`config.mk`:
```
export PLATFORM = ihp-sg13g2
export DESIGN_NAME = i2c_simple_slave
export DESIGN_NICKNAME = d
export VERILOG_FILES = /design/src/rtl/i2c_simple_pkg.sv /design/src/rtl/i2c_line_filter.sv /design/src/rtl/i2c_simple_slave.sv
export SDC_FILE = /design/constraint.sdc
export NUM_CORES = 1
export LEC_CHECK = 0
export ABC_AREA = 1
export BUFFER_PORTS_ARGS = -buffer_cell sg13g2_buf_2
export CORE_UTILIZATION = 57
export CTS_CLUSTER_DIAMETER = 80
export CTS_CLUSTER_SIZE = 6
export DETAILED_ROUTE_END_ITERATION = 12
export HOLD_SLACK_MARGIN = 0.05
export PLACE_DENSITY = 0.79
export SLEW_MARGIN = 20
export SYNTH_ARGS = -nofsm -noshare
export SYNTH_HDL_FRONTEND = slang
export SYNTH_SLANG_ARGS = --single-unit
```
`constraint.sdc`:
```
create_clock -name clk -period 1.7 [get_ports clk]
set_input_delay 0.255 -clock clk [delete_from_list [all_inputs] [get_ports clk]]
set_output_delay 0.255 -clock clk [all_outputs]
set_load 0.02 [all_outputs]
```
`src/rtl/i2c_simple_pkg.sv`:
```
// Shared types and sizing for the simple I2C receive-only slave.
package i2c_simple_pkg;

    localparam int MAX_BYTES = 8;
    localparam int CNT_W     = 4;

    typedef enum logic [1:0] {
        IDLE,
        RECV,
        ACK,
        WAIT_REL
    } state_t;

endpackage

```
`src/rtl/i2c_line_filter.sv`:
```
// Synchronizer for one bus line, with an optional run-length glitch filter
// enabled by I2C_SLAVE_GLITCH_FILTER_EN.
module i2c_line_filter #(
    parameter int SYNC_STAGES = 2,
    parameter int FILTER_LEN  = 4
) (
    input  logic clk,
    input  logic rst_n,
    input  logic line_i,
    output logic line_o
);

    logic [SYNC_STAGES-1:0] sync_q;

    // Idle bus level is high, so the chain resets to 1.
    always_ff @(posedge clk or negedge rst_n) begin
        if (!rst_n) begin
            sync_q <= '1;
        end else begin
            sync_q[0] <= line_i;
            for (int i = 1; i < SYNC_STAGES; i++) begin
                sync_q[i] <= sync_q[i-1];
            end
        end
    end

`ifdef I2C_SLAVE_GLITCH_FILTER_EN
    localparam int CW = $clog2(FILTER_LEN + 1);

    logic [CW-1:0] run_q;
    logic          level_q;

    // A new level is accepted only after FILTER_LEN differing samples in a row.
    always_ff @(posedge clk or negedge rst_n) begin
        if (!rst_n) begin
            run_q   <= '0;
            level_q <= 1'b1;
        end else if (sync_q[SYNC_STAGES-1] == level_q) begin
            run_q <= '0;
        end else if (run_q == CW'(FILTER_LEN - 1)) begin
            level_q <= sync_q[SYNC_STAGES-1];
            run_q   <= '0;
        end else begin
            run_q <= run_q + CW'(1);
        end
    end

    assign line_o = level_q;
`else
    logic unused_filter_len;
    assign unused_filter_len = (FILTER_LEN > 0);
    assign line_o            = sync_q[SYNC_STAGES-1];
`endif

endmodule

```
`src/rtl/i2c_simple_slave.sv`:
```
// Receive-only I2C slave: captures up to MAX_BYTES per frame and ACKs each.
// Optional line glitch filter: define I2C_SLAVE_GLITCH_FILTER_EN.
module i2c_simple_slave
    import i2c_simple_pkg::*;
#(
    parameter int SYNC_STAGES = 2,
    parameter int FILTER_LEN  = 4
) (
    input  logic                          clk,
    input  logic                          rst_n,
    input  logic                          scl_in,
    input  logic                          sda_in,
    output logic                          sda_out,
    output logic                          sda_out_en,
    output logic [MAX_BYTES-1:0][7:0]     data_array,
    output logic [CNT_W-1:0]              byte_count,
    output logic                          frame_done,
    output logic                          busy,
    output logic                          overflow
);

    logic scl_s, sda_s, scl_d_q, sda_d_q;

    i2c_line_filter #(.SYNC_STAGES(SYNC_STAGES), .FILTER_LEN(FILTER_LEN)) u_scl (
        .clk(clk), .rst_n(rst_n), .line_i(scl_in), .line_o(scl_s)
    );

    i2c_line_filter #(.SYNC_STAGES(SYNC_STAGES), .FILTER_LEN(FILTER_LEN)) u_sda (
        .clk(clk), .rst_n(rst_n), .line_i(sda_in), .line_o(sda_s)
    );

    logic start, stop, scl_rise, scl_fall;

    assign start    = scl_s & scl_d_q & sda_d_q & ~sda_s;
    assign stop     = scl_s & scl_d_q & ~sda_d_q & sda_s;
    assign scl_rise = scl_s & ~scl_d_q;
    assign scl_fall = ~scl_s & scl_d_q;

    state_t                      state_q, state_d;
    logic [7:0]                  shift_q, shift_d;
    logic [3:0]                  bit_cnt_q, bit_cnt_d;
    logic [CNT_W-1:0]            cnt_q, cnt_d;
    logic [MAX_BYTES-1:0][7:0]   bytes_q, bytes_d;
    logic                        ovf_q, ovf_d;
    logic                        sda_en_q, sda_en_d;
    logic [MAX_BYTES-1:0][7:0]   data_q, data_d;
    logic [CNT_W-1:0]            bcnt_q, bcnt_d;
    logic                        ovfo_q, ovfo_d;
    logic                        done_q, done_d;

    always_comb begin
        state_d   = state_q;
        shift_d   = shift_q;
        bit_cnt_d = bit_cnt_q;
        cnt_d     = cnt_q;
        bytes_d   = bytes_q;
        ovf_d     = ovf_q;
        sda_en_d  = sda_en_q;
        data_d    = data_q;
        bcnt_d    = bcnt_q;
        ovfo_d    = ovfo_q;
        done_d    = 1'b0;
        if (start) begin
            state_d   = RECV;
            cnt_d     = '0;
            bit_cnt_d = '0;
            ovf_d     = 1'b0;
            sda_en_d  = 1'b0;
        end else if (stop && state_q != IDLE) begin
            // Any partial byte in shift_q is simply dropped here.
            state_d  = IDLE;
            sda_en_d = 1'b0;
            data_d   = bytes_q;
            bcnt_d   = cnt_q;
            ovfo_d   = ovf_q;
            done_d   = 1'b1;
        end else begin
            unique case (state_q)
                IDLE: ;
                RECV: begin
                    if (scl_rise && bit_cnt_q < 4'd8) begin
                        shift_d   = {sda_s, shift_q[7:1]};
                        bit_cnt_d = bit_cnt_q + 4'd1;
                    end else if (scl_fall && bit_cnt_q == 4'd8) begin
                        state_d = ACK;
                        if (cnt_q < CNT_W'(MAX_BYTES)) begin
                            bytes_d[cnt_q[2:0]] = shift_q;
                            cnt_d               = cnt_q + CNT_W'(1);
                            sda_en_d            = 1'b1;
                        end else begin
                            ovf_d = 1'b1;
                        end
                    end
                end
                ACK: begin
                    if (scl_rise) state_d = WAIT_REL;
                end
                WAIT_REL: begin
                    if (scl_fall) begin
                        state_d   = RECV;
                        sda_en_d  = 1'b0;
                        bit_cnt_d = '0;
                    end
                end
                default: state_d = IDLE;
            endcase
        end
    end

    always_ff @(posedge clk or negedge rst_n) begin
        if (!rst_n) begin
            state_q   <= IDLE;
            shift_q   <= '0;
            bit_cnt_q <= '0;
            cnt_q     <= '0;
            bytes_q   <= '0;
            ovf_q     <= 1'b0;
            sda_en_q  <= 1'b0;
            data_q    <= '0;
            bcnt_q    <= '0;
            ovfo_q    <= 1'b0;
            done_q    <= 1'b0;
            scl_d_q   <= 1'b1;
            sda_d_q   <= 1'b1;
        end else begin
            state_q   <= state_d;
            shift_q   <= shift_d;
            bit_cnt_q <= bit_cnt_d;
            cnt_q     <= cnt_d;
            bytes_q   <= bytes_d;
            ovf_q     <= ovf_d;
            sda_en_q  <= sda_en_d;
            data_q    <= data_d;
            bcnt_q    <= bcnt_d;
            ovfo_q    <= ovfo_d;
            done_q    <= done_d;
            scl_d_q   <= scl_s;
            sda_d_q   <= sda_s;
        end
    end

    assign sda_out    = 1'b0;
    assign sda_out_en = sda_en_q;
    assign data_array = data_q;
    assign byte_count = bcnt_q;
    assign overflow   = ovfo_q;
    assign frame_done = done_q;
    assign busy       = (state_q != IDLE);

endmodule

```
`ihp-sg13g2_excerpts/config.mk`:
```
# Excerpt of ihp-sg13g2/config.mk
# A value set with ?= is a default, which the design's own settings replace.
export DONT_USE_CELLS += \
sg13g2_lgcp_1 \
sg13g2_sighold \
sg13g2_slgcp_1 \
sg13g2_dfrbp_2
export MIN_ROUTING_LAYER    ?= Metal2
export MAX_ROUTING_LAYER    ?= Metal5
```
`ihp-sg13g2_excerpts/tech.lef`:
```
# Excerpt of ihp-sg13g2/lef/sg13g2_tech.lef
LAYER Metal1
  TYPE ROUTING ;
  DIRECTION HORIZONTAL ;
  PITCH 0.42 ;
  WIDTH 0.16 ;
END Metal1
LAYER Metal2
  TYPE ROUTING ;
  DIRECTION VERTICAL ;
  PITCH 0.48 ;
  WIDTH 0.20 ;
END Metal2
LAYER Metal3
  TYPE ROUTING ;
  DIRECTION HORIZONTAL ;
  PITCH 0.42 ;
  WIDTH 0.20 ;
END Metal3
LAYER Metal4
  TYPE ROUTING ;
  DIRECTION VERTICAL ;
  PITCH 0.48 ;
  WIDTH 0.20 ;
END Metal4
LAYER Metal5
  TYPE ROUTING ;
  DIRECTION HORIZONTAL ;
  PITCH 0.42 ;
  WIDTH 0.20 ;
END Metal5
# Excerpt of ihp-sg13g2/lef/sg13g2_stdcell.lef
SITE CoreSite
  CLASS CORE ;
  SIZE 0.48 BY 3.78 ;
END CoreSite
```
`ihp-sg13g2_excerpts/setRC.tcl`:
```
# Excerpt of ihp-sg13g2/setRC.tcl
# Resistance in kohm and capacitance in pF, per um of wire. Final timing uses extracted values instead.
set_layer_rc -layer Metal2 -resistance 2.53519E-03 -capacitance 1.69121E-04
set_layer_rc -layer Metal3 -resistance 1.54329E-03 -capacitance 1.82832E-04
set_layer_rc -layer Metal4 -resistance 6.31424E-04 -capacitance 1.66454E-04
set_layer_rc -layer Metal5 -resistance 6.84051E-04 -capacitance 8.57431E-05
set_wire_rc -signal -resistance 2.07259E-03 -capacitance 1.73072E-04
set_wire_rc -clock -resistance 2.48603E-03 -capacitance 1.44812E-04
```
`ihp-sg13g2_excerpts/cells.lib`:
```
/* An excerpt, not the whole library; the values are those that the flow read. It holds, for a
   selection of cell families, the type with the most total area after synthesis of the first run.
   It also covers part of the worst setup path after synthesis of the first run. Delay tables are
   given for some arcs of that path, cut to the rows and columns near its slews and loads.
   Everything else is left out. */
/* ihp-sg13g2/lib/sg13g2_stdcell_typ_1p20V_25C.lib */
library (sg13g2_stdcell_typ_1p20V_25C) {
  delay_model : table_lookup;
  capacitive_load_unit (1,pf);
  leakage_power_unit : "1pW";
  time_unit : "1ns";
  voltage_unit : "1V";
  nom_temperature : 25;
  nom_voltage : 1.2;
  operating_conditions (sg13g2_stdcell_typ_1p20V_25C) {
    process : 1;
    temperature : 25;
    voltage : 1.2;
  }
  lu_table_template (TIMING_DELAY_7x7ds1) {
    variable_1 : input_net_transition;
    variable_2 : total_output_net_capacitance;
  }
  cell (sg13g2_buf_4) {
    area : 14.5152;
    pin (X) {
      direction : "output";
      function : "A";
      timing () {
        related_pin : "A";
        timing_sense : positive_unate;
        timing_type : combinational;
        cell_fall (TIMING_DELAY_7x7ds1) {
          index_1 ("0.0186, 0.0966, 0.174");
          index_2 ("0.001, 0.0936");
          values ( \
            "0.0624446, 0.126646", \
            "0.0998451, 0.165055", \
            "0.124525, 0.191821" \
          );
        }
      }
    }
    pin (A) {
      direction : "input";
      capacitance : 0.00370215;
    }
  }
  cell (sg13g2_dfrbpq_1) {
    area : 48.9888;
    cell_leakage_power : 510.516;
    pin (Q) {
      direction : "output";
      function : "IQ";
    }
    pin (CLK) {
      direction : "input";
      capacitance : 0.00276968;
    }
    pin (D) {
      direction : "input";
      capacitance : 0.00141962;
    }
    pin (RESET_B) {
      direction : "input";
      capacitance : 0.00508666;
    }
    ff (IQ,IQN) {
      clear : "RESET_B'";
      clocked_on : "CLK";
      next_state : "D";
    }
  }
  cell (sg13g2_inv_4) {
    area : 10.8864;
    pin (Y) {
      direction : "output";
      function : "!(A)";
      timing () {
        related_pin : "A";
        timing_sense : negative_unate;
        timing_type : combinational;
        cell_fall (TIMING_DELAY_7x7ds1) {
          index_1 ("0.0186, 0.0966");
          index_2 ("0.001, 0.0936");
          values ( \
            "0.0162646, 0.0721143", \
            "0.0319803, 0.117677" \
          );
        }
      }
    }
    pin (A) {
      direction : "input";
      capacitance : 0.0112211;
    }
  }
  cell (sg13g2_mux2_1) {
    area : 18.144;
    cell_leakage_power : 246.339;
    pin (X) {
      direction : "output";
      function : "(!S*A0)+(S*A1)";
    }
    pin (A0) {
      direction : "input";
      capacitance : 0.00278055;
    }
    pin (A1) {
      direction : "input";
      capacitance : 0.00288461;
    }
    pin (S) {
      direction : "input";
      capacitance : 0.00505031;
    }
  }
  cell (sg13g2_nand2_1) {
    area : 7.2576;
    cell_leakage_power : 81.2456;
    pin (Y) {
      direction : "output";
      function : "!(A*B)";
    }
    pin (A) {
      direction : "input";
      capacitance : 0.00288593;
    }
    pin (B) {
      direction : "input";
      capacitance : 0.00297812;
    }
  }
  cell (sg13g2_nand3_1) {
    area : 9.072;
    pin (Y) {
      direction : "output";
      function : "!(A*B*C)";
      timing () {
        related_pin : "A";
        timing_sense : negative_unate;
        timing_type : combinational;
        cell_fall (TIMING_DELAY_7x7ds1) {
          index_1 ("0.0186, 0.0966, 0.174");
          index_2 ("0.001, 0.0234");
          values ( \
            "0.0439296, 0.180243", \
            "0.0694206, 0.217081", \
            "0.0856332, 0.252329" \
          );
        }
      }
    }
    pin (A) {
      direction : "input";
      capacitance : 0.00287977;
    }
    pin (B) {
      direction : "input";
      capacitance : 0.00300949;
    }
    pin (C) {
      direction : "input";
      capacitance : 0.00297917;
    }
  }
  cell (sg13g2_nor2_2) {
    area : 10.8864;
    pin (Y) {
      direction : "output";
      function : "!(A+B)";
      timing () {
        related_pin : "B";
        timing_sense : negative_unate;
        timing_type : combinational;
        cell_rise (TIMING_DELAY_7x7ds1) {
          index_1 ("0.0186, 0.0966");
          index_2 ("0.001, 0.0234, 0.039");
          values ( \
            "0.0310609, 0.0993172, 0.144975", \
            "0.0515849, 0.133242, 0.179925" \
          );
        }
      }
    }
    pin (A) {
      direction : "input";
      capacitance : 0.00580332;
    }
    pin (B) {
      direction : "input";
      capacitance : 0.00560432;
    }
  }
  cell (sg13g2_o21ai_1) {
    area : 9.072;
    cell_leakage_power : 126.64;
    pin (Y) {
      direction : "output";
      function : "!((A1+A2)*B1)";
      timing () {
        related_pin : "A2";
        timing_sense : negative_unate;
        timing_type : combinational;
        cell_rise (TIMING_DELAY_7x7ds1) {
          index_1 ("0.0186, 0.0966, 0.174");
          index_2 ("0.001, 0.0234");
          values ( \
            "0.0584838, 0.216364", \
            "0.0878974, 0.251992", \
            "0.108542, 0.286795" \
          );
        }
      }
    }
    pin (A1) {
      direction : "input";
      capacitance : 0.00337155;
    }
    pin (A2) {
      direction : "input";
      capacitance : 0.0033406;
    }
    pin (B1) {
      direction : "input";
      capacitance : 0.00320963;
    }
  }
}
```
## Yosys cells after proc, flatten, opt, wreduce, memory -nomap -nowiden

Index checks and enable logic that the tools add are counted.

- Memories: 0
- Memory bits (read-only): 0
- RAM bits: 0
- Output and inout bits: 73
- Input bits: 4
- Bits in latches: 0
- Logic and storage cells: 118
- Flip-flop bits (word level): 160

- Shift operators: 0
- Eq/ne operators: 14
- Multiplexer cells: 36
- Order comparisons: 4
- Divide/modulo/power cells: 0
- Multipliers: 0
- Bitwise gates (word level): 14
- $add $sub $neg: 2
- Reductions and logical operators: 19

Operator list:

| kind | number |
|---|---|
| $bwmux W64 | 1 |
| $mux W4 | 10 |
| $demux W8 S3 | 1 |
| $ne A4 B4 Y1 const B | 5 |
| $reduce_and A5 Y1 | 4 |
| $mux W1 | 14 |
| $mux W2 | 6 |
| $add A4 B1 Y4 const B | 2 |
| $lt A4 B4 Y1 const B | 2 |
| $mux W8 | 1 |
| $pmux W4 S2 | 1 |
| $reduce_and A4 Y1 | 2 |
| $reduce_bool A2 Y1 | 4 |
| $and A1 B1 Y1 | 7 |
| $not A1 Y1 | 7 |
| $ne A2 B2 Y1 const B | 3 |
| $ne A3 B3 Y1 const B | 2 |
| $pmux W2 S3 | 1 |
| $reduce_and A6 Y1 | 1 |
| $reduce_bool A5 Y1 | 1 |
| $eq A2 B2 Y1 const B | 2 |
| $eq A4 B4 Y1 const B | 1 |
| $logic_and A1 B1 Y1 | 4 |
| $lt A3 B4 Y1 const B | 1 |
| 6 further kinds | 6 |

## Longest topological paths before layout

Gate-level depths: netlist of the first run.

- Depth in word-level cells: 8
- Gate-level depth with buffers: 11
- Depth with buffers taken out: 9

## Hierarchy

A second synthesis of the first run with hierarchy kept.

- Cells, all modules: 523
- Area total of the unflattened synthesis: 11452.5 um2

By module, submodules not included:

| module | seq. area each (um2) | instances | area each (um2) | cells each |
|---|---|---|---|---|
| i2c_simple_slave | 7642.3 | 1 | 11227.5 | 515 |
| i2c_line_filter | 98.0 | 2 | 112.5 | 4 |

## Worst setup path before layout of the first run

Ideal clock, no wire load.

- Path kind: flip-flop to flip-flop
- Start: reg u_scl.sync_q[1]
- End: reg bytes_q[57] (netlist name)
- Period minus slack after synthesis: 1.063 ns
- Stages on the path, launching flop included: 11
- Library setup time: 0.128 ns
- Data required time: 1.572 ns
- Data arrival time: 0.935 ns
- Path buffers: 2
- Setup slack: 0.637 ns
- Cells stage by stage: dfrbpq_1 inv_4 nor2_2 nand3_1 inv_2 nand2b_2 nor2_2 nand2_1 buf_4 buf_8 o21ai_1

- Word-level cells in the longest chain between the ends: 6
- Elaborated cells between the ends (all ways): 15
- Classes of those cells: bitwise (11); reduce/logical (4)

Ends and longest elaborated chain:

| what | RTL line | source |
|---|---|---|
| start, declared | i2c_line_filter.sv:13 | `logic [SYNC_STAGES-1:0] sync_q;` |
| start signal, assigned by index | i2c_line_filter.sv:22 | `sync_q[i] <= sync_q[i-1];` |
| $and A1 B1 Y1 | i2c_simple_slave.sv:34, i2c_simple_slave.sv:35 |  |
| $and A1 B1 Y1 (2 in a row) | i2c_simple_slave.sv:35 | `assign stop = scl_s & scl_d_q & ~sda_d_q & sda_s;` |
| $logic_and A1 B1 Y1 | i2c_simple_slave.sv:69 | `end else if (stop && state_q != IDLE) begin` |
| $not A1 Y1 (no source line) | - |  |
| $reduce_and A6 Y1 (no source line) * | - |  |
| end signal, assigned | i2c_simple_slave.sv:130 | `bytes_q <= bytes_d;` |
| end, declared | i2c_simple_slave.sv:43 | `logic [MAX_BYTES-1:0][7:0] bytes_q, bytes_d;` |

Mark *: on every way between the ends. The rest lies on a longest branch, timed or not.
A chain may end at the register's enable or synchronous reset.

## Final worst setup path of the first run

- Start: reg u_scl.sync_q[1]
- End: reg bytes_q[4] (netlist name)

The elaborated chain is that of the path after synthesis.

## Cells and area after synthesis of the first run, for the excerpt's cell types

Instances and area:

| cell | number | area of all instances (um2) |
|---|---|---|
| dfrbpq_1 | 160 | 7838.2 |
| mux2_1 | 65 | 1179.4 |
| o21ai_1 | 85 | 771.1 |
| nand2_1 | 94 | 682.2 |
| nand3_1 | 10 | 90.7 |
| buf_4 | 6 | 87.1 |
| nor2_2 | 6 | 65.3 |
| inv_4 | 1 | 10.9 |
| other types (15) | 83 | 700.4 |
| all cells | 510 | 11425.3 |

## Worst setup path after synthesis of the first run, arc by arc

Ideal clock, no wire load.

- Path kind: flip-flop to flip-flop
- Launch clock arrival: 0.0000 ns

Arcs:

| cell | arc | edges | slew at the input (ns) | fanout | load capacitance (pF) | cell delay (ns) | output arrival (ns) |
|---|---|---|---|---|---|---|---|
| dfrbpq_1 | CLK -> Q | rise -> rise | 0.0000 | 4 | 0.0188 | 0.1992 | 0.1992 |
| inv_4 | A -> Y | rise -> fall | 0.0856 | 4 | 0.0145 | 0.0416 | 0.2408 |
| nor2_2 | B -> Y | fall -> rise | 0.0284 | 1 | 0.0029 | 0.0396 | 0.2805 |
| nand3_1 | A -> Y | rise -> fall | 0.0357 | 3 | 0.0138 | 0.1289 | 0.4094 |
| inv_2 | A -> Y | fall -> rise | 0.1368 | 2 | 0.0086 | 0.0554 | 0.4648 |
| nand2b_2 | B -> Y | rise -> fall | 0.0451 | 4 | 0.0168 | 0.0722 | 0.5370 |
| nor2_2 | B -> Y | fall -> rise | 0.0659 | 4 | 0.0152 | 0.0918 | 0.6287 |
| nand2_1 | A -> Y | rise -> fall | 0.0859 | 1 | 0.0036 | 0.0623 | 0.6910 |
| buf_4 | A -> X | fall -> fall | 0.0451 | 9 | 0.0312 | 0.0962 | 0.7872 |
| buf_8 | A -> X | fall -> fall | 0.0391 | 10 | 0.0305 | 0.0832 | 0.8705 |
| o21ai_1 | A2 -> Y | fall -> rise | 0.0276 | 1 | 0.0014 | 0.0648 | 0.9352 |

- Data arrival time: 0.9352 ns
- Data required time: 1.5721 ns
- Setup slack: 0.6369 ns

==> results of run 1 <==
-- through the flow --
| stage | instances | hold WS [ns] |
|---|---|---|
| after floorplan | 510 | 0.184 |
| after global placement | 631 | 0.185 |
| after detailed placement | 631 | 0.184 |
| after CTS | 682 | 0.190 |
| after global routing | 682 | 0.196 |
| final | 682 | 0.190 |
-- power by group --
group          total [W]  switching (W)  internal [W]
Sequential       0.00541      0.0000776       0.00533
Combinational   0.000716       0.000487      0.000229
Clock            0.00399        0.00121       0.00279
-- cells in the mapped netlist (all sizes together) --
master,count
nand2,99
a21oi,8
inv,27
buf,25
o21ai,85
nor2b,5
nor2,17
mux2,65
nand3,10
nand3b,1
dfrbpq,160
tielo,1
nor3,5
nand2b,2
-- per-layer routing --
| metal | wire (um) | part of all wire [%] | up-vias | global-route usage (%) |
|---|---|---|---|---|
| Metal1 | - | - | 2194 | - |
| Metal2 | 11100 | 56 | 1996 | 23.6 |
| Metal3 | 8070 | 41 | 103 | 12.6 |
| Metal4 | 601 | 3.0 | 6 | 0.145 |
| Metal5 | 57 | 0.29 | - | 0 |
-- flip-flops by register name (all words and copies together) (netlist names), 2 cells and up --
| name | cells |
|---|---|
| cnt_q | 4 |
| u_scl.sync_q | 2 |
| bytes_q | 64 |
| byte_count | 4 |
| bit_cnt_q | 4 |
| shift_q | 8 |
| state_q | 2 |
| data_array | 64 |
| u_sda.sync_q | 2 |
-- area by class of cell --
cell class	count	area, sq um	share of cell area, %
clock buffers	49	1500	10.8
inverters	27	156	1.12
multi-input cells	297	3130	22.5
flip-flops and latches	160	7840	56.5
tie cells	1	7.26	0.0523
repair buffers	148	1250	8.98
-- logic make-up after synthesis --
kind of cell | Yosys count | synth area share [%]
buffers and inverters | 52 | 3.94
other | 1 | 0.0635
AOI/OAI and AO/OA | 93 | 7.38
muxes | 65 | 10.3
DFF | 160 | 68.6
and+or+nand+nor | 139 | 9.69
-- worst max-delay path, delay by kind of cell, from the launching register on --
family	cells	cell delay (ns)
flops	1	0.22
simple gates	4	0.60
compound gates	1	0.11
buf+inv	4	0.38
-- worst min path at each step --
| stage | from | slack (ns) | to |
|---|---|---|---|
| finish | u_scl.sync_q[0] | 0.19 | u_scl.sync_q[1] |
| CTS | u_scl.sync_q[0] | 0.19 | u_scl.sync_q[1] |
| global placement | u_scl.sync_q[0] | 0.18 | u_scl.sync_q[1] |
| global route | u_scl.sync_q[0] | 0.20 | u_scl.sync_q[1] |
| floorplan | u_scl.sync_q[0] | 0.18 | u_scl.sync_q[1] |
| detailed placement | u_scl.sync_q[0] | 0.18 | u_scl.sync_q[1] |
-- placed cells by master, fill, tap and decap left out, types with 2 or more instances in the layout --
cell,n
mux2_1,65
nor2_2,6
o21ai_1,85
buf_8,34
buf_16,16
nand2_2,5
nand2_1,94
nor2_1,11
buf_1,69
a21oi_1,8
nor3_1,4
nand3_1,10
dfrbpq_1,160
nor2b_1,5
buf_2,76
inv_1,24
inv_2,2
dlygate4sd3_1,2
-- what timing repair did --
item,4_1_cts,5_1_grt
hold buffers,2,0
endpoints found under the hold margin,2,0
setup buffers,0,0
endpoints found under the setup margin,0,0
==> run_results.csv, run 1 <==
group,metric,value,unit
run_status,status,"finished, violations left",
run_status,violations,"max-fanout violations",
sta,rsz0062_at_grt,"no",
setup_path,crit_top_cell,"nand3_1",
cells_and_area,antenna_cells,0,
placed_design,place_hpwl,14100,um
die,die_y,177,um
detailed_routing,wirelength,19800,um
setup_path,reg2reg_from,"u_scl.sync_q[1]",
setup_path,critPathLaunch,"u_scl.sync_q[1]",
detailed_routing,first_pass_iters,4,
setup_path,critPathKind,"reg2reg",
sta,worst_slew_pin_slew,0.338,ns
die,nWellTaps,0,
sta,setup_viol,0,
clock_network,cts-root-buf,"buf_8",
clock_network,clk_latency,0.36,ns
global_routing,grt_pass1_wl,31200,um
cells_and_area,final_util,70.3,%
detailed_routing,vias,4299,
placed_design,gp_congestion,0.486,
cells_and_area,layout.nets,688,
placed_design,place.port_buffers,75,
setup_path,r2r-end,"bytes_q[4]",
sta,drv_fanout,1,
clock_network,clk_path_buf_depth,3,
global_routing,grt_usage,8.78,%
setup_path,crit_required,1.92,ns
clock_network,ctsResizeCount,0,
setup_path,slowest_delay,0.29,ns
sta,layout_min_cycle_time,1.44,ns
detailed_routing,post_drt_via_cell_ratio,6.30,
sta,final-hold-violation-count,0,
cells_and_area,areaGrowthSynthToFinish,21.5,%
die,ios,77,
sta,layout_setup_ws,0.262,ns
yosys,yosysSeqAreaShare,68.6,%
sta,finClkSkew,0.00637,ns
yosys,synth.avg_cell_area,22.4,sq um
power,p_leak,485,nW
setup_path,crit_chain,"inv_4 -> nor2_2 -> nand3_1 -> inv_2 -> nand2b_2 -> inv_1 -> nand3_1 -> buf_1 -> o21ai_1",
setup_path,cp_max_fo,7,
yosys,netlist_area,11400,sq um
global_routing,grt_overflow,0,
setup_path,cp_slowest_cell,"nand3_1",
setup_path,start_kind,"flip-flop",
sta,fmax,696,MHz
sta,relSlewSlack,86.5,%
setup_path,r2r_cells,9,
sta,slew_violations,0,
cells_and_area,stdcell_area,13900,sq um
sta,post-route-period-util,84.6,%
die,die-area,31200,sq um
yosys,synth_nets,514,
detailed_routing,avgRoutedWirePerCell,29.1,um
setup_path,worst_ep_arrival_time,1.66,ns
setup_path,endpoint_kind,"flip-flop",
global_routing,first_global_vias,4412,
power,p_total,0.0101,W
power,power.density,728,nW/um^2
placed_design,placed_area,12300,sq um
setup_path,r2r_setup_slack,0.26,ns
placed_design,dp_slack,0.324,ns
yosys,yosysTopAreaCell,"dfrbpq_1",
cells_and_area,fill_cells,800,
clock_network,clock-sinks,160,
detailed_routing,drc_errors,0,
sta,tns,0,ns
yosys,post_synth_num_cell_types,23,
global_routing,antenna_found_initial,0,
yosys,netlist_instances,510,
die,die_w,177,um
clock_network,cts_tree,"built",
global_routing,grt_max_degree,17,
hold_path,holdCritPathClass,"reg2reg",
yosys,synth-seq-cells,160,
cells_and_area,drive_above_1_share,20.8,%
hold_path,hold_path_depth,0,
job,max-cap-violations,0,
setup_path,worstSetupEndpoint,"bytes_q[4]",
clock_network,numCtsBuffers,49,
yosys,synth_area_leaders,"dfrbpq_1 69%, mux2_1 10%, o21ai_1 6.7%",
yosys,ys_warn_count,1,
power,ir_worst_vdd,0.00696,V
detailed_routing,ant_nets,0,
clock_network,cts_max_level,5,
yosys,synth_top_area_share,68.6,%
die,rows,37,
die,coreArea,19700,sq um
detailed_routing,drt_iter0_markers,270,
clock_network,path_clk_slew,0.02,ns
die,start_util,57.9,%
No activity file was read; power rests on OpenSTA's default activity.
==> run 2: changes to the inputs <==
--- a/config.mk
+++ b/config.mk
@@ -5,14 +5,14 @@
 export SDC_FILE = /design/constraint.sdc
 export NUM_CORES = 1
 export LEC_CHECK = 0
-export ABC_AREA = 1
+export ABC_AREA = 0
 export BUFFER_PORTS_ARGS = -buffer_cell sg13g2_buf_2
-export CORE_UTILIZATION = 57
+export CORE_UTILIZATION = 51
 export CTS_CLUSTER_DIAMETER = 80
 export CTS_CLUSTER_SIZE = 6
 export DETAILED_ROUTE_END_ITERATION = 12
 export HOLD_SLACK_MARGIN = 0.05
-export PLACE_DENSITY = 0.79
+export PLACE_DENSITY = 0.74
 export SLEW_MARGIN = 20
 export SYNTH_ARGS = -nofsm -noshare
 export SYNTH_HDL_FRONTEND = slang
==> constraint.sdc (replaced) <==
create_clock -name clk -period 1.2 [get_ports clk]
set_input_delay 0.18 -clock clk [delete_from_list [all_inputs] [get_ports clk]]
set_output_delay 0.18 -clock clk [all_outputs]
set_load 0.02 [all_outputs]
==> run_results.csv, run 2 <==
group,metric,value,unit
detailed_routing,vias,3765,
placed_design,gp_congestion,0.461,
setup_path,reg2reg_from,"state_q[1]",
setup_path,crit_required,1.44,ns
detailed_routing,post_drt_via_cell_ratio,6.32,
clock_network,path_clk_slew,0.03,ns
run_status,violations,"max-fanout violations, negative setup slack",
placed_design,place_hpwl,13400,um
die,ios,77,
power,p_comb_share,2.2,%
cells_and_area,final_common_cell,"dfrbpq_1",
global_routing,grt_max_degree,17,
job,max-cap-violations,0,
detailed_routing,dr_wl_metal4,310,um
yosys,synth_nets,419,
power,seqPwrFrac,55.2,%
placed_design,place.port_buffers,75,
detailed_routing,wl_metal2,10800,um
sta,final-hold-violation-count,0,
detailed_routing,wirelength,19300,um
cells_and_area,final_cell_mix,"158 x dfrbpq_1, 140 x mux2_1, 89 x buf_2, 58 x buf_1, 44 x buf_8",
yosys,synthXorXnorAreaFrac,0.127,%
yosys,synth_flop_cell,"dfrbpq_1",
detailed_routing,avgRoutedWirePerCell,32.4,um
die,die-area,34200,sq um
global_routing,grt_usage,7.62,%
detailed_routing,highest_layer,"Metal4",
sta,finClkSkew,0.00726,ns
setup_path,r2r_cells,5,
global_routing,grt_overflow,0,
global_routing,antenna_found_initial,0,
sta,setup_viol,29,
setup_path,endpoint_kind,"flip-flop",
yosys,synth-seq-cells,160,
clock_network,cts_max_level,5,
yosys,synthSimpleGateAreaFrac,4.20,%
sta,relSlewSlack,85.8,%
yosys,yosysSeqAreaShare,68.4,%
cells_and_area,fill_cells,917,
detailed_routing,metal3_length,8210,um
clock_network,clock-sinks,160,
sta,slew_violations,0,
yosys,yosysTopAreaCell,"dfrbpq_1",
setup_path,r2r-end,"bytes_q[56]",
detailed_routing,ant_nets,0,
yosys,synthMuxAreaShare,22.2,%
power,p_sw,0.00199,W
cells_and_area,drive_above_1_share,27.9,%
cells_and_area,layout.nets,602,
yosys,ys_top_cells_by_count,"160 x dfrbpq_1, 140 x mux2_1, 14 x buf_1",
setup_path,start_kind,"flip-flop",
power,p_int,0.0114,W
detailed_routing,first_pass_iters,4,
sta,layout_setup_ws,-0.0263,ns
power,switching_share,14.9,%
yosys,yosysMostFrequentCell,"dfrbpq_1",
yosys,synth_compound_area_share,1.60,%
die,start_util,52.0,%
die,coreArea,22000,sq um
sta,layout_min_cycle_time,1.23,ns
clock_network,cts-root-buf,"buf_8",
power,p_leak,616,nW
clock_network,numCtsBuffers,49,
sta,drv_fanout,1,
die,rows,39,
yosys,synth.avg_cell_area,27.6,sq um
power,clockPowerShare,42.6,%
sta,post-route-period-util,102,%
setup_path,worst_ep_arrival_time,1.47,ns
run_status,status,"finished, violations left",
die,die_w,185,um
yosys,post_synth_num_cell_types,27,
clock_network,clk_path_buf_depth,3,
detailed_routing,drt_iter0_markers,232,
power,power.density,934,nW/um^2
clock_network,cts_tree,"built",
yosys,synth_area_leaders,"dfrbpq_1 68%, mux2_1 22%, buf_2 1.0%",
die,die_y,185,um
yosys,synth_top_area_share,68.4,%
placed_design,placed_area,12500,sq um
placed_design,dp_slack,-0.0706,ns
power,ir_worst_vdd,0.0227,V
detailed_routing,drc_errors,0,
cells_and_area,antenna_cells,0,
global_routing,first_global_vias,4081,
yosys,netlist_instances,415,
hold_path,holdCritPathClass,"in2async",
yosys,ys_warn_count,1,
sta,fmax,815,MHz
setup_path,r2r_setup_slack,-0.03,ns
sta,rsz0062_at_grt,"yes",
sta,worst_slew_pin_slew,0.356,ns
cells_and_area,areaGrowthSynthToFinish,24.7,%
die,nWellTaps,0,
setup_path,cp_max_fo,7,
setup_path,critPathKind,"reg2reg",
yosys,netlist_area,11500,sq um
cells_and_area,stdcell_area,14300,sq um
yosys,synth_comb_area_leader,"multiplexers",
global_routing,grt_pass1_wl,29200,um
clock_network,clk_latency,0.37,ns
-- run 2: cell count changes after synthesis, sizes merged, moves of 4 or more --
cell / delta
o21ai: -79
buf: +10
inv: -17
mux2: +75
nand2: -92
nor2: -13
nor3: +4
-- run 2: cells by family after synthesis --
logic type      count (synthesis)
flops                         160
mux                           140
simple gates                   49
buf+inv                        45
compound gates                 19
xor+xnor                        1
other cells                     1
-- run 2: how the worst max path moves through the flow --
stage	from	end	slack (ns)
after global placement	state_q[0]	data_array[14]	-0.04
final	state_q[1]	bytes_q[56]	-0.03
after global routing	scl_d_q	bytes_q[12]	-0.09
after CTS	bit_cnt_q[1]	bytes_q[23]	0.003
after detailed placement	state_q[1]	data_array[52]	-0.07
after floorplan	state_q[1]	bytes_q[17]	-0.006
-- run 2: final cells by class --
class	instances	area [sq um]	area share (%)
clock buffers	49	1500	10.5
flip-flops and latches	160	7840	54.9
repair buffers	167	1620	11.4
inverters	10	54.4	0.381
multi-input cells	209	3260	22.8
tie cells	1	7.26	0.0508
-- run 2: through the flow --
step	hold WS [ns]	total power, W	utilization [%]	setup TNS [ns]	std cells
4_1_cts	0.0790	0.0134	64.2	0	586
3_3_place_gp	0.185	0.00768	57.0	-0.905	532
5_1_grt	0.0798	0.0136	64.9	-3.71	596
3_5_place_dp	0.189	0.00769	57.0	-2.08	532
2_1_floorplan	0.184	0.00753	-	-0.148	415
6_report	0.0850	0.0133	64.9	-0.259	596
-- run 2: what timing repair did --
| item | in CTS | in global routing |
|---|---|---|
| hold buffers | 2 | 0 |
| gates resized for setup | 5 | 14 |
| endpoints found under the setup margin | 97 | 92 |
| hold endpoints to repair | 2 | 0 |
| pin swaps | 3 | 10 |
| setup buffers | 3 | 10 |
-- run 2: per-layer routing --
metal / vias up / global-route usage (%)
Metal3: 63 / 11.7
Metal2: 1738 / 19.6
Metal5: - / 0
Metal4: 0 / 0.0263
Metal1: 1964 / -
-- run 2: critical path, cell delays in order (launching register included) --
cell      delay [ns]
dfrbpq_2        0.18
or4_1           0.26
or3_2           0.24
nor3_2          0.13
buf_8           0.13
mux2_1          0.16
-- run 2: power groups by stage --
stage | Combinational, W | Sequential [W] | Clock, W
after floorplan | 0.000154 | 0.00738 | 0
final | 0.000291 | 0.00737 | 0.00568
after CTS | 0.000285 | 0.00737 | 0.00571
after detailed placement | 0.000270 | 0.00742 | 0
after global routing | 0.000318 | 0.00737 | 0.00595
after global placement | 0.000255 | 0.00742 | 0
==> run 3: changes to the inputs <==
--- a/config.mk
+++ b/config.mk
@@ -16,4 +16,5 @@
 export SLEW_MARGIN = 20
 export SYNTH_ARGS = -nofsm -noshare
 export SYNTH_HDL_FRONTEND = slang
+export SYNTH_HIERARCHICAL = 1
 export SYNTH_SLANG_ARGS = --single-unit
==> run_results.csv, run 3 <==
group,metric,value,unit
power,ir_worst_vdd,0.00893,V
setup_path,crit_buf_inv,2,
detailed_routing,post_drt_via_cell_ratio,6.29,
power,p_comb_share,4.2,%
yosys,synth.avg_cell_area,26.9,sq um
run_status,status,"finished, violations left",
cells_and_area,seqCellArea,7850,sq um
sta,post-route-period-util,94.2,%
sta,finClkSkew,0.0261,ns
clock_network,path_clk_slew,0.03,ns
yosys,synth_flop_cell,"dfrbpq_1",
clock_network,clk_latency,0.38,ns
global_routing,grt_max_degree,17,
detailed_routing,drc_errors,0,
sta,slew_violations,0,
sta,layout_setup_ws,0.0695,ns
die,nWellTaps,0,
detailed_routing,wirelength,18900,um
yosys,synth_top_area_share,67.1,%
clock_network,numCtsBuffers,49,
cells_and_area,multiInputGateArea,3410,sq um
cells_and_area,areaGrowthSynthToFinish,22.9,%
cells_and_area,final_common_cell,"dfrbpq_1",
detailed_routing,ant_nets,0,
detailed_routing,drt_iter0_markers,175,
yosys,synth-seq-cells,160,
setup_path,worst_ep_arrival_time,1.39,ns
power,p_sw,0.00219,W
setup_path,cp_slowest_cell,"dfrbpq_1",
sta,drv_fanout,1,
placed_design,dp_slack,-0.0412,ns
setup_path,slowest_delay,0.19,ns
placed_design,gp_congestion,0.469,
yosys,yosysMostFrequentCell,"dfrbpq_1",
yosys,netlist_area,11700,sq um
hold_path,holdCritPathClass,"in2async",
placed_design,place_hpwl,13400,um
sta,rsz0062_at_grt,"yes",
cells_and_area,final_util,64.6,%
sta,worst_slew_pin_slew,0.262,ns
yosys,yosysTopAreaCell,"dfrbpq_1",
detailed_routing,vias,3779,
setup_path,r2r_cells,6,
sta,layout_min_cycle_time,1.13,ns
clock_network,cts-root-buf,"buf_8",
global_routing,grt_pass1_wl,29600,um
yosys,ys_warn_count,5,
die,rows,39,
power,p_leak,619,nW
sta,setup_viol,0,
job,max-cap-violations,0,
yosys,post_synth_num_cell_types,33,
cells_and_area,antenna_cells,0,
setup_path,crit_chain,"nor2b_2 -> nand3_1 -> buf_1 -> nor2_1 -> buf_8 -> mux2_1",
clock_network,clock-sinks,160,
global_routing,first_global_vias,4227,
placed_design,place.port_buffers,75,
setup_path,crit_required,1.46,ns
cells_and_area,drive_above_1_share,30.0,%
die,die_y,186,um
cells_and_area,final_cell_mix,"156 x dfrbpq_1, 142 x mux2_1, 92 x buf_2, 43 x buf_8, 41 x buf_1",
cells_and_area,fill_cells,953,
run_status,violations,"max-fanout violations",
detailed_routing,avgRoutedWirePerCell,31.5,um
clock_network,cts_max_level,5,
die,die-area,34700,sq um
detailed_routing,first_pass_iters,4,
yosys,netlist_instances,434,
global_routing,grt_overflow,0,
die,coreArea,22200,sq um
yosys,yosysSeqAreaShare,67.1,%
setup_path,worst-path-stages,6,
sta,relSlewSlack,89.5,%
setup_path,critPathKind,"reg2reg",
cells_and_area,layout.nets,607,
power,seqPwrFrac,55.0,%
power,p_int,0.0116,W
yosys,ys_top_cells_by_count,"160 x dfrbpq_1, 142 x mux2_1, 14 x buf_2",
setup_path,start_kind,"flip-flop",
die,start_util,52.6,%
placed_design,placed_area,12700,sq um
global_routing,grt_usage,7.48,%
setup_path,critPathTopFamily,"simple AND/OR/NAND/NOR gates",
sta,fmax,885,MHz
power,switching_share,15.9,%
setup_path,reg2reg_from,"bit_cnt_q[3]",
cells_and_area,stdcell_area,14400,sq um
setup_path,endpoint_kind,"flip-flop",
yosys,synth_nets,438,
yosys,synth_area_leaders,"dfrbpq_1 67%, mux2_1 22%, buf_2 1.1%",
setup_path,critPathLaunch,"bit_cnt_q[3]",
die,ios,77,
setup_path,cp_max_fo,8,
clock_network,cts_tree,"built",
power,p_total,0.0138,W
clock_network,clk_path_buf_depth,3,
power,power.density,961,nW/um^2
global_routing,antenna_found_initial,0,
die,die_w,186,um
power,clockPowerShare,40.8,%
sta,final-hold-violation-count,0,
-- run 3: cell types whose count changed in the layout (fill, tap and decap cells not counted), sizes merged, moves of 3 or more --
cell | previous run | this run
nand3 | 8 | 5
and2 | 0 | 5
nor3 | 9 | 4
nand2 | 7 | 13
a22oi | 1 | 5
inv | 10 | 15
o21ai | 6 | 13
nor2 | 4 | 8
nand2b | 4 | 1
nor2b | 3 | 8
a21oi | 10 | 4
buf | 214 | 199
-- run 3: worst paths after layout --
kind	endpoint	slack (ns)
worst max-delay path	bytes_q[51]	0.07
worst min-delay path	bit_cnt_q[0]	0.11
worst max register to register	bytes_q[51]	0.07
worst min register to register	u_scl/sync_q[1]	0.19
max in group asynchronous	bytes_q[47]	0.56
min in group clk	u_scl/sync_q[1]	0.19
-- run 3: per-layer routing --
layer | vias up | routed length, um | global-route usage (%)
Metal5 | - | 28 | 0
Metal4 | 4 | 202 | 0
Metal3 | 45 | 8360 | 12.1
Metal2 | 1748 | 10400 | 18.5
Metal1 | 1982 | - | -
-- run 3: kinds of logic (layout without fill, tap and decap cells) --
| logic type | after synthesis | after routing | synth area share [%] |
|---|---|---|---|
| flops | 160 | 160 | 67.1 |
| buf+inv | 49 | 216 | 4.02 |
| simple gates | 57 | 57 | 4.69 |
| mux | 142 | 142 | 22.0 |
| compound gates | 25 | 25 | 2.11 |
| other cells | 1 | 1 | 0.0621 |
-- run 3: per-stage QoR --
stage | TNS, ns | std cells | hold slack [ns]
floorplan | 0 | 434 | 0.184
global placement | 0 | 544 | 0.185
detailed placement | -0.324 | 545 | 0.188
CTS | 0 | 596 | 0.111
global route | -0.0279 | 601 | 0.127
finish | 0 | 601 | 0.108
-- run 3: power by group through the flow --
| stage | combinational, W | sequential (W) | clock [W] |
|---|---|---|---|
| 3_3_place_gp | 0.000534 | 0.00765 | 0 |
| 5_1_grt | 0.000637 | 0.00762 | 0.00592 |
| 4_1_cts | 0.000566 | 0.00760 | 0.00568 |
| 6_report | 0.000573 | 0.00760 | 0.00563 |
| 2_1_floorplan | 0.000362 | 0.00753 | 0 |
| 3_5_place_dp | 0.000555 | 0.00766 | 0 |
-- run 3: layout make-up --
class / instances / area share, %
Clock buffer: 49 / 10.5
Inverter: 15 / 0.619
Multi-Input combinational cell: 224 / 23.8
Sequential cell: 160 / 54.6
Tie cell: 1 / 0.0505
Timing Repair Buffer: 152 / 10.5
-- run 3: worst reg2reg max path, delay by kind of cell, from the launching register on --
| family | cells | stage delay [ns] |
|---|---|---|
| AND/OR/NAND/NOR | 3 | 0.44 |
| buffers and inverters | 2 | 0.25 |
| flip-flops | 1 | 0.19 |
| multiplexers | 1 | 0.16 |
-- run 3: timing repair --
item                                    in CTS  in global routing
pin swaps                                    0                  5
hold endpoints to repair                     2                  0
endpoints found under the setup margin      23                 90
setup buffers                                0                  5
hold buffers                                 2                  0
gates resized for setup                      2                 22
